`src/rtl/rx_detector.sv`:
```
// Integrate-and-dump receiver: sums SAMPLES_PER_SYM channel samples and emits a hard +1/-1 decision.
// Optional error counter against a reference symbol is enabled by `define RX_ERR_COUNT_EN.
//   state  | meaning
//   IDLE   | no samples of the current symbol captured yet
//   ACCUM  | partial symbol in the accumulator
//   DECIDE | decision outputs valid this cycle; a capture here starts the next symbol
module rx_detector #(
    parameter  int DATA_W          = 12,
    parameter  int SAMPLES_PER_SYM = 4,
    localparam int ACC_W           = DATA_W + $clog2(SAMPLES_PER_SYM)
) (
    input  logic                    clk,
    input  logic                    reset,
    input  logic                    chan_done,
    input  logic signed [DATA_W-1:0] chan_out,
    input  logic                    rx_clear,
`ifdef RX_ERR_COUNT_EN
    input  logic signed [1:0]       ref_symbol,
    output logic [15:0]             err_count,
`endif
    output logic                    rx_valid,
    output logic                    rx_bit,
    output logic signed [1:0]       rx_symbol,
    output logic signed [ACC_W-1:0] rx_metric,
    output logic [6:0]              sample_cnt
);

    typedef enum logic [1:0] {IDLE, ACCUM, DECIDE} state_t;

    localparam logic [6:0] SPS = 7'(SAMPLES_PER_SYM);

    state_t                  state_q, state_d;
    logic                    done_q, done_d;
    logic signed [ACC_W-1:0] acc_q, acc_d;
    logic [6:0]              cnt_q, cnt_d;
    logic                    rx_valid_q, rx_valid_d;
    logic                    rx_bit_q, rx_bit_d;
    logic signed [1:0]       rx_symbol_q, rx_symbol_d;
    logic signed [ACC_W-1:0] rx_metric_q, rx_metric_d;

    logic                    capture;
    logic signed [ACC_W-1:0] sample_ext, acc_sum;
    logic [6:0]              cnt_inc;

    assign capture    = chan_done & ~done_q;
    assign sample_ext = ACC_W'(chan_out);
    assign done_d     = chan_done;

    // The decision is registered on the edge that captures the final sample, so the
    // outputs are already valid during the single DECIDE cycle.
    always_comb begin
        state_d     = state_q;
        acc_d       = acc_q;
        cnt_d       = cnt_q;
        rx_valid_d  = 1'b0;
        rx_bit_d    = rx_bit_q;
        rx_symbol_d = rx_symbol_q;
        rx_metric_d = rx_metric_q;
        acc_sum     = (state_q == ACCUM) ? acc_q + sample_ext : sample_ext;
        cnt_inc     = (state_q == ACCUM) ? cnt_q + 7'd1 : 7'd1;

        if (state_q == DECIDE) begin
            acc_d   = '0;
            cnt_d   = '0;
            state_d = IDLE;
        end

        if (rx_clear) begin
            acc_d   = '0;
            cnt_d   = '0;
            state_d = IDLE;
        end else if (capture) begin
            acc_d = acc_sum;
            cnt_d = cnt_inc;
            if (cnt_inc == SPS) begin
                state_d     = DECIDE;
                rx_valid_d  = 1'b1;
                rx_metric_d = acc_sum;
                if (acc_sum != '0) begin
                    rx_bit_d = ~acc_sum[ACC_W-1];
                end
                rx_symbol_d = rx_bit_d ? 2'sb01 : 2'sb11;
            end else begin
                state_d = ACCUM;
            end
        end
    end

    always_ff @(posedge clk or negedge reset) begin
        if (!reset) begin
            state_q     <= IDLE;
            done_q      <= 1'b0;
            acc_q       <= '0;
            cnt_q       <= '0;
            rx_valid_q  <= 1'b0;
            rx_bit_q    <= 1'b0;
            rx_symbol_q <= '0;
            rx_metric_q <= '0;
        end else begin
            state_q     <= state_d;
            done_q      <= done_d;
            acc_q       <= acc_d;
            cnt_q       <= cnt_d;
            rx_valid_q  <= rx_valid_d;
            rx_bit_q    <= rx_bit_d;
            rx_symbol_q <= rx_symbol_d;
            rx_metric_q <= rx_metric_d;
        end
    end

`ifdef RX_ERR_COUNT_EN
    logic [15:0] err_q, err_d;

    always_comb begin
        err_d = err_q;
        if (state_q == DECIDE && rx_symbol_q != ref_symbol && err_q != 16'hFFFF) begin
            err_d = err_q + 16'd1;
        end
    end

    always_ff @(posedge clk or negedge reset) begin
        if (!reset) begin
            err_q <= '0;
        end else begin
            err_q <= err_d;
        end
    end

    assign err_count = err_q;
`endif

    assign rx_valid   = rx_valid_q;
    assign rx_bit     = rx_bit_q;
    assign rx_symbol  = rx_symbol_q;
    assign rx_metric  = rx_metric_q;
    assign sample_cnt = cnt_q;

endmodule

```
`config.mk`:
```
export PLATFORM = asap7
export DESIGN_NAME = rx_detector
export DESIGN_NICKNAME = d
export VERILOG_FILES = /design/src/rtl/rx_detector.sv
export SDC_FILE = /design/constraint.sdc
export NUM_CORES = 1
export LEC_CHECK = 0
export ABC_AREA = 1
export BUFFER_PORTS_ARGS = -buffer_cell BUFx2_ASAP7_75t_R
export CORE_AREA = 1 1 13.1 13.3
export CORNER = BC
export DETAILED_ROUTE_END_ITERATION = 10
export DIE_AREA = 0 0 14.1 14.3
export GPL_TIMING_DRIVEN = 0
export PLACE_DENSITY = 0.53
export SYNTH_ARGS = -nofsm -noshare
export SYNTH_HDL_FRONTEND = slang
export SYNTH_SLANG_ARGS = --single-unit
export TNS_END_PERCENT = 30
```
`constraint.sdc`:
```
# times in ps, capacitances in fF
create_clock -name clk -period 740 [get_ports clk]
set_input_delay 74 -clock clk [delete_from_list [all_inputs] [get_ports clk]]
set_output_delay 74 -clock clk [all_outputs]
set_load 2 [all_outputs]
```
Yosys cells after proc, flatten, opt, wreduce, memory -nomap -nowiden
Cells that the tools add are included.

cells by class
  $add $sub $neg = 2
  eq/ne operators = 3
  muxes and demuxes = 20
  bitwise operators = 4
  reduce and logical (&&, ||, !) cells = 3

operators with widths
  cell                                                  count
  two-way mux 14 bit                                    4
  two-way mux 7 bit                                     4
  adder 14 x 12 -> 14 bit                               1
  nonzero test 14 bit                                   1
  two-way mux 2 bit                                     5
  adder 7 x 1 -> 7 bit (second input constant)          1
  equality test 7 x 3 -> 1 bit (second input constant)  1
  two-way mux 1 bit                                     7
  inverter 1 bit                                        3
  AND reduction 3 bit                                   1
  nonzero test 3 bit                                    1
  equality test 2 x 1 -> 1 bit (second input constant)  1
  equality test 2 bit (second input constant)           1
  AND 1 bit                                             1

storage, ports and cells
  flip-flop bits (word level) = 42
  input port bits = 16
  word-level logic and storage cells = 40

Logic depth before layout (Yosys ltp)
Gate-level depths: netlist of the first run.

  depth in word-level cells = 8
  depth in mapped cells = 15
  depth with buffers taken out = 15

Least setup slack after synthesis of the first run
Ideal clock, no wire load.

  path kind = in2reg
  start point = in chan_out[0]
  end point = reg rx_bit_q, in the netlist rx_bit
  setup time = 14.8 ps
  arrival = 268.0 ps
  required time = 725.2 ps
  path slack = 457.2 ps
  stages = 15
  path buffers = 0
  cells stage by stage = INVx1 NOR2x1 FAx1 NAND2x1 AO21x1 NOR2x1 NAND2x1 INVx1 NAND2x1 NOR2x1 NAND2x1 NOR3x1 NAND2x1 OAI21x1 NOR2x2

between the ends
  word-level cells in the longest chain between the ends = 7
  elaborated cells on any way between the ends = 8

ends and longest elaborated chain
  item                                                   line    text
  start: declaration                                     15      input logic signed [DATA_W-1:0] chan_out,
  adder 14 x 12 -> 14 bit                                59      acc_sum = (state_q == ACCUM) ? acc_q + sample_ext : sample_ext;
  two-way mux 14 bit *                                   59
  nonzero test 14 bit or inverter 1 bit (tied branches)  79, 80
  two-way mux 1 bit *                                    79      if (acc_sum != '0) begin
  two-way mux 1 bit *                                    75      if (cnt_inc == SPS) begin
  two-way mux 1 bit *                                    72      end else if (capture) begin
  two-way mux 1 bit *                                    68      if (rx_clear) begin
  end signal: assignment                                 105     rx_bit_q <= rx_bit_d;
  end: declaration                                       37      logic rx_bit_q, rx_bit_d;

Mark *: on every way between the ends. The rest lies on a longest branch, timed or not. The select of a mux whose other input is x is not followed.
A chain may end at the register's enable or synchronous reset.

Worst setup path after layout of the first run
  start point = reg acc_q[1]
  end point = reg rx_bit_q, in the netlist rx_bit

between the ends
  word-level cells in the longest chain between the ends = 7
  elaborated cells on any way between the ends = 8

ends and longest elaborated chain
  item                                                   line    text
  start: declaration                                     34      logic signed [ACC_W-1:0] acc_q, acc_d;
  start signal: assignment                               93      acc_q <= '0;
  start signal: assignment                               102     acc_q <= acc_d;
  adder 14 x 12 -> 14 bit *                              59
  two-way mux 14 bit *                                   59
  nonzero test 14 bit or inverter 1 bit (tied branches)  79, 80
  two-way mux 1 bit *                                    79
  two-way mux 1 bit *                                    75
  two-way mux 1 bit *                                    72
  two-way mux 1 bit *                                    68

Marked as above.

==> flow_metrics.tcl, run 1 <==
set metrics [dict create \
    drtIter0Drc 26 \
    slew_headroom_pct 52.5 \
    power_density_nw_per_um2 3030 \
    ff2ff_setup_slack_ps 466 \
    crit_top_cell "NAND2x1" \
    yosys-top-cells-count "81 x INVx1, 46 x NAND2x1, 45 x NOR2x1" \
    synth_area_leader_cell "DFFASRHQNx1" \
    synth.avg_cell_area_um2 0.123 \
    grt_setup_unrepaired "no" \
    synth_xor_area_share_pct 5.81 \
    initial_core_util_pct 34.0 \
    power_uw 176 \
    worstHoldPathCells 1 \
    cp_top_family "simple AND/OR/NAND/NOR gates" \
    cts_tree "built" \
    timing.rr.end "rx_bit" \
    num_rows 45 \
    final_cells 583 \
    ys_ff_latch 42 \
    routed_wl_um 1060 \
    dp_cells 575 \
    period_needed_ps 274 \
    clock_skew_ps 3.50 \
    hold_start "chan_done" \
    design_area_um2 57.9 \
    status "finished clean" \
    synthTopCellsByArea "DFFASRHQNx1 32%, AOI21x1 8.5%, NAND2x1 8.1%" \
    clk_path_buf_depth 2 \
    final-hold-violation-count 0 \
    r2r_cells 14 \
    die_w_um 14.1 \
    num_io_pins 41 \
    hold_path_end "done_q" \
    postCtsSetupBuffers 0 \
    worst_slew_pin_slew_ps 152 \
    grt_pass1_vias 3341 \
    synthArstFlopShare_pct 100 \
    ys_types 29 \
    synth_fa_ha_area_share_pct 0.675 \
    nets 509 \
    crit_type "reg2reg" \
    crit_fanout 4 \
    drc 0 \
    placed_area_um2 57.0 \
    cp.required_ps 774 \
    place.gp.congestion 0.553 \
    cts-root-buf "BUFx4" \
    cts_hold_buf 0 \
    via_count 3518 \
    critical_path_buf_inv_count 2 \
    grt_pass1_wl_um 1690 \
    synth-main-ff-cell "DFFASRHQNx1" \
    max_stage_delay_ps 54 \
    finalCritPeriodShare_pct 37.1 \
    core_area_um2 146 \
    end_kind "flop" \
    synth_compound_gate_area_share_pct 25.9 \
    critPathLaunchType "flop" \
    fmax_mhz 3650 \
    slew_violations 0 \
    ant_nets 0 \
    crit_path_top_delay_cell "DFFASRHQNx1" \
    drive_gt1_share_pct 22.1 \
    synthSimpleGateAreaFrac_pct 25.9 \
    avgViaCountPerCell 6.03 \
    fin_tns_setup_ps 0 \
    synthesis.area_um2 49.7 \
    whs_ps 30.0 \
    cap_violations 0 \
    clkSinkCount 42 \
    numCtsBuffers 5 \
    portBuffers 40 \
    yosys.cell_count.top_type "INVx1" \
    grt.overflow.total 0 \
    cp_data_arrival_time_ps 308 \
    drt-pass1-iter-count 3 \
    synth_top_area_share_pct 32.0 \
    yosysWarnings 1 \
    clock_latency_ps 45 \
    clk_pin_slew_ps 21 \
    antennaDiodeCount 0 \
    timing.rr.start "acc_q[1]" \
    die_area_um2 202 \
    wire_per_inst_um 1.81 \
    power.leakage_nw 30.5 \
    hold_class "in2reg" \
    grtUsageTotal_pct 6.70 \
    synth_comb_area_leader "compound AO/OA/AOI/OAI gates" \
    synth-seq-area-share_pct 32.0 \
    ctsResizeCount 0 \
    finalSetupViolations 0 \
    max-vdd-ir-drop_mv 0.883 \
    grt_max_degree 43 \
    netlist_instances 404 \
    htree_num_levels 2 \
    die_y_um 14.3 \
    dp_hpwl_um 848 \
    syn2layout_area_growth_pct 16.6 \
    crit_chain "INVx2 > FAx1 > NAND2x1 > AO21x1 > NOR2x1 > NAND2x1 > INVx1 > NAND2x1 > NOR2x1 > NAND2x1 > NOR3x1 > NAND2x1 > OAI21x1 > NOR2x2" \
]
## cell usage in the layout (no fill, tap or decap), types with 2 or more instances in the layout
cell         instances
AND3x1               4
AND2x2              17
XNOR2x2              4
XOR2x2              14
OAI22x1              4
TIEHIx1             42
AOI21x1             36
OR2x2                2
BUFx4                5
OAI21x1             32
BUFx2               47
AO32x1               5
AO21x1              22
OA21x2               4
NOR3x1               7
NOR2x2               3
AO22x1              11
DFFASRHQNx1         42
NAND3x1              5
INVx2                6
INVx1               81
NAND2x1             46
NOR2x1              45
## logic make-up (layout without fill, tap and decap cells)
group,count (synthesis),count (layout)
and+or+nand+nor,132,132
other,1,42
xor gates and xnor gates,18,18
buffers and inverters,95,143
adders and majority gates,2,2
DFF,42,42
AOI/OAI and AO/OA,114,114
## state kept, by name (all words and copies together), names as in the netlist
register    cells
done_q          1
rx_bit          1
state_q         2
sample_cnt      7
acc_q          14
rx_valid        1
rx_symbol       2
rx_metric      14
## stage by stage
step	util [%]	setup WS, ps
finish	39.6	466
global placement	39.0	424
detailed placement	39.0	422
global route	39.6	452
CTS	39.6	466
floorplan	-	457
## layer usage
layer	track usage (%)	routed length, um
M2	15.8	460
M3	13.3	521
M4	2.18	55
M5	1.21	19
M6	0	0
M7	0	0
## area by class of cell
| class | instances | area [um^2] |
|---|---|---|
| tie | 42 | 1.84 |
| timing repair buffer | 40 | 2.92 |
| clock buffer | 7 | 0.816 |
| tap | 90 | 2.62 |
| fill | 777 | 88.4 |
| buffer | 8 | 0.875 |
| inverter | 87 | 3.89 |
| multi-input combinational | 266 | 29.0 |
| clock inverter | 1 | 0.102 |
| sequential | 42 | 15.9 |
## worst max path at each step
stage	start	to	cells past startpoint
after floorplan	chan_out[0]	rx_bit	15
after global placement	chan_out[0]	rx_bit	16
after detailed placement	chan_out[0]	rx_bit	16
after CTS	acc_q[1]	rx_bit	14
after global routing	acc_q[1]	rx_bit	14
final	acc_q[1]	rx_bit	14
## power breakdown
part	switching, mW	total, mW	internal, mW
clock	0.0316	0.0598	0.0282
combinational	0.0397	0.0608	0.0210
sequential	0.00228	0.0553	0.0530
total	0.0736	0.176	0.102
Power figures use the tool's default switching activity.
==> run 2, diff against run 1 <==
- PLACE_DENSITY: 0.53 -> 0.55
- clock period: 740 -> 230 ps (I/O delays scaled with it)
==> flow_metrics.tcl, run 2 (synthesis gave the netlist of run 1 again) <==
set metrics [dict create \
    nets 533 \
    drtIter0Drc 58 \
    period_needed_ps 259 \
    grt_pass1_wl_um 1740 \
    grt_max_degree 43 \
    max-vdd-ir-drop_mv 2.52 \
    fmax_mhz 3860 \
    fillCellCount 809 \
    slew_headroom_pct 54.1 \
    place.gp.congestion 0.538 \
    syn2layout_area_growth_pct 21.2 \
    finalSetupViolations 3 \
    design_area_um2 60.2 \
    crit_fanout 3 \
    power.leakage_nw 33.6 \
    grtUsageTotal_pct 6.87 \
    clk_pin_slew_ps 20 \
    via_count 3662 \
    cts-root-buf "BUFx4" \
    cp_data_arrival_time_ps 292 \
    end_kind "flop" \
    core_area_um2 146 \
    drc 0 \
    wire_per_inst_um 1.83 \
    slew_violations 0 \
    clk_path_buf_depth 2 \
    initial_core_util_pct 34.0 \
    die_area_um2 202 \
    grt.overflow.total 0 \
    ant_nets 0 \
    post-route-util_pct 41.2 \
    violations "negative setup slack" \
    antennaDiodeCount 0 \
    routed_wl_um 1110 \
    mostFrequentLayoutCell "INVx1" \
    drt-pass1-iter-count 4 \
    final-hold-violation-count 0 \
    power_density_nw_per_um2 9560 \
    whs_ps 3.19 \
    final_cell_mix "79 x INVx1, 47 x BUFx2, 45 x NOR2x1, 45 x NAND2x1" \
    htree_num_levels 2 \
    hold_class "in2reg" \
    placed_area_um2 57.0 \
    clkSinkCount 42 \
    avgViaCountPerCell 6.03 \
    clock_skew_ps 2.60 \
    cap_violations 0 \
    final_cells 607 \
    cts_tree "built" \
    clock_latency_ps 44 \
    cp.required_ps 263 \
    dp_cells 575 \
    grt_pass1_vias 3488 \
    num_rows 45 \
    drive_gt1_share_pct 26.3 \
    status "finished with violations" \
    fin_ws_ps -28.9 \
    pre_cts_slack_ps -36.6 \
    worst_slew_pin_slew_ps 147 \
    grt_setup_unrepaired "yes" \
    portBuffers 40 \
    num_io_pins 41 \
    die_w_um 14.1 \
    finalCritPeriodShare_pct 113 \
    critPathLaunchType "flop" \
    die_y_um 14.3 \
    crit_type "reg2reg" \
    numCtsBuffers 5 \
    dp_hpwl_um 855 \
]
## run 2: worst max-delay path, stage by stage, from the launching register on
cell and delay [ps]:
DFFASRHQNx1 46, NOR2x1 15, FAx1 49, NAND2x1 17
AO21x1 16, NOR2x1 8, NAND2x1 11, INVx1 9
NAND2x1 11, NOR2x1 9, NAND2x1 13, NOR3x1 11
NAND2x1 11, OAI21x1 12, NOR2x2 8
## run 2: final timing paths
check                              from            to  slack (ps)  cells after the start
setup reg to reg               acc_q[0]        rx_bit         -29                     14
hold reg to reg            rx_symbol[0]  rx_symbol[0]          37                      1
max in group asynchronous         reset      acc_q[7]         197                      1
hold / removal                chan_done        done_q           3                      3
min in group asynchronous         reset     acc_q[10]           4                      1
setup / recovery               acc_q[0]        rx_bit         -29                     14
## run 2: timing repair
action / CTS / global route
pin swaps: 9 / 14
setup buffers: 8 / 15
endpoints found under the hold margin: 1 / 0
setup endpoints to repair: 16 / 20
hold buffers: 2 / 0
gates cloned: 0 / 0
gates resized for setup: 4 / 7
## run 2: final cells by class
type | count | area, um^2 | area share [%]
buffer | 7 | 0.729 | 1.21
inverter | 87 | 3.98 | 6.61
tap | 90 | 2.62 | 4.36
timing repair buffer | 65 | 5.13 | 8.52
sequential | 42 | 15.9 | 26.4
multi-input combinational | 266 | 29.1 | 48.3
tie | 42 | 1.84 | 3.05
clock inverter | 1 | 0.102 | 0.169
clock buffer | 7 | 0.816 | 1.36
## run 2: metal layers
layer	share of wire [%]	GRT usage, %	vias up	wire length (um)
M1	-	-	1454	-
M2	41	15.6	2041	457
M3	51	14.3	143	564
M4	6.6	2.16	24	73
M5	1.4	1.03	0	15
M6	0	0	0	0
M7	0	0	-	0
## run 2: per-stage QoR
stage | power (mW) | TNS, ps
finish | 0.576 | -59.1
detailed placement | 0.380 | -132
CTS | 0.575 | -64.1
global route | 0.599 | -128
global placement | 0.379 | -127
floorplan | 0.346 | -17.2
## run 2: where the power goes
part,total [mW],switching [mW],leakage [nW],internal (mW)
registers,0.177,0.00618,4.33,0.170
clock network,0.192,0.102,0.734,0.0907
logic,0.207,0.133,28.6,0.0740
total,0.576,0.241,33.6,0.335
==> run 3, diff against run 2 <==
--- a/config.mk
+++ b/config.mk
@@ -8,9 +8,9 @@
 export ABC_AREA = 1
-export BUFFER_PORTS_ARGS = -buffer_cell BUFx2_ASAP7_75t_R
-export CORE_AREA = 1 1 13.1 13.3
+export BUFFER_PORTS_ARGS = -buffer_cell BUFx4_ASAP7_75t_R
+export CORE_AREA = 1 1 10.7 10.9
 export CORNER = BC
 export DETAILED_ROUTE_END_ITERATION = 10
-export DIE_AREA = 0 0 14.1 14.3
+export DIE_AREA = 0 0 11.7 11.9
 export GPL_TIMING_DRIVEN = 0
-export PLACE_DENSITY = 0.55
+export PLACE_DENSITY = 0.78
 export SYNTH_ARGS = -nofsm -noshare
--- a/constraint.sdc
+++ b/constraint.sdc
@@ -4,2 +4,2 @@
 set_output_delay 23 -clock clk [all_outputs]
-set_load 2 [all_outputs]
+set_load 0.5 [all_outputs]
==> flow_metrics.tcl, run 3 (synthesis gave the netlist of run 1 again) <==
set metrics [dict create \
    status "finished with violations" \
    violations "negative setup slack" \
    slew_violations 0 \
    worstSetupStartpoint "acc_q[1]" \
    max-vdd-ir-drop_mv 2.81 \
    finalCritPeriodShare_pct 117 \
    grt_pass1_vias 3593 \
    grt_max_degree 43 \
    cp_data_arrival_time_ps 297 \
    final-hold-violation-count 0 \
    finalSetupViolations 10 \
    grt.overflow.total 0 \
    grt_setup_unrepaired "yes" \
    die_w_um 11.7 \
    fillCellCount 537 \
    clk_pin_slew_ps 31 \
    ff2ff_setup_slack_ps -38 \
    slew_headroom_pct 71.3 \
    end_kind "flop" \
    cts_tree "built" \
    num_rows 36 \
    initial_core_util_pct 52.9 \
    placed_area_um2 57.7 \
    power.leakage_nw 36.6 \
    nets 542 \
    critPathLaunchType "flop" \
    wire_per_inst_um 1.71 \
    r2r_cells 14 \
    whs_ps 9.17 \
    crit_fanout 3 \
    final_cell_mix "79 x INVx1, 44 x NOR2x1, 44 x NAND2x1" \
    place.gp.congestion 0.597 \
    cp.required_ps 259 \
    num_io_pins 41 \
    avgViaCountPerCell 6.21 \
    multiInputGateArea_um2 29.2 \
    regArea_um2 15.9 \
    endpoint "rx_bit" \
    drc 0 \
    die_area_um2 139 \
    hold_class "in2reg" \
    cts-root-buf "BUFx2" \
    clock_latency_ps 41 \
    timing.rr.start "acc_q[1]" \
    worst_slew_pin_slew_ps 91.8 \
    clk_path_buf_depth 2 \
    fmax_mhz 3730 \
    drive_gt1_share_pct 27.9 \
    power_density_nw_per_um2 8600 \
    final_cells 598 \
    routed_wl_um 1020 \
    antennaDiodeCount 0 \
    core_area_um2 94.0 \
    fin_ws_ps -38.4 \
    via_count 3716 \
    cap_violations 0 \
    mostFrequentLayoutCell "INVx1" \
    syn2layout_area_growth_pct 24.2 \
    design_area_um2 61.7 \
    period_needed_ps 268 \
    clkSinkCount 42 \
    htree_num_levels 2 \
    die_y_um 11.9 \
    pre_cts_slack_ps -37.8 \
    ant_nets 0 \
    crit_type "reg2reg" \
    dp_cells 557 \
    timing.rr.end "rx_bit" \
    dp_hpwl_um 777 \
    post-route-util_pct 65.7 \
    power_uw 531 \
    grt_pass1_wl_um 1660 \
    portBuffers 40 \
    fin_tns_setup_ps -110 \
    drtIter0Drc 31 \
    grtUsageTotal_pct 9.32 \
    numCtsBuffers 5 \
    drt-pass1-iter-count 2 \
    clock_skew_ps 3.30 \
]
==> run 3: what timing repair did <==
item                       CTS  global route
gates resized for setup      7            12
pin swaps                    9            14
setup buffers               13            18
setup endpoints to repair   17            24
hold endpoints to repair    43             1
hold buffers                 3             1
==> run 3: how the worst min path moves through the flow <==
stage / from / slack, ps / end / cells past startpoint
6_report: chan_done / 9 / done_q / 3
4_1_cts: reset / 2 / acc_q[4] / 2
3_5_place_dp: chan_done / 31 / done_q / 1
2_1_floorplan: reset / 6 / acc_q[0] / 0
3_3_place_gp: chan_done / 31 / done_q / 1
5_1_grt: chan_done / 6 / done_q / 3
==> run 3: cell type report <==
type / instances / share of cell area [%]
multi-input cells: 266 / 47.3
clock inverters: 2 / 0.260
well taps: 72 / 3.40
tie cells: 42 / 2.98
plain buffers: 7 / 1.46
repair buffers: 74 / 11.7
clock buffers: 6 / 0.709
flip-flops and latches: 42 / 25.8
inverters: 87 / 6.40
==> run 3: metal layers <==
metal / global-route usage, % / up-vias / routed length, um
M7: 0 / - / 0
M6: 0 / 0 / 0
M4: 1.91 / 33 / 87
M5: 2.25 / 0 / 34
M1: - / 1472 / -
M2: 20.0 / 2034 / 366
M3: 20.8 / 177 / 531
==> run 3: where the power goes <==
part | leakage (nW) | total (mW) | switching, mW | internal, mW
logic | 31.9 | 0.214 | 0.133 | 0.0810
clock network | 0.375 | 0.140 | 0.0996 | 0.0407
registers | 4.33 | 0.176 | 0.00618 | 0.170
total | 36.6 | 0.531 | 0.239 | 0.292
==> run 3: critical path, stage by stage, from the launching register on <==
cell	delay, ps
DFFASRHQNx1	51
INVx2	12
FAx1	50
NAND2x1	18
AO21x1	16
NOR2x1	9
NAND2x1	12
INVx1	9
NAND2x1	11
NOR2x1	9
NAND2x1	14
NOR3x1	12
NAND2x1	11
OAI21x1	12
NOR2x2	8
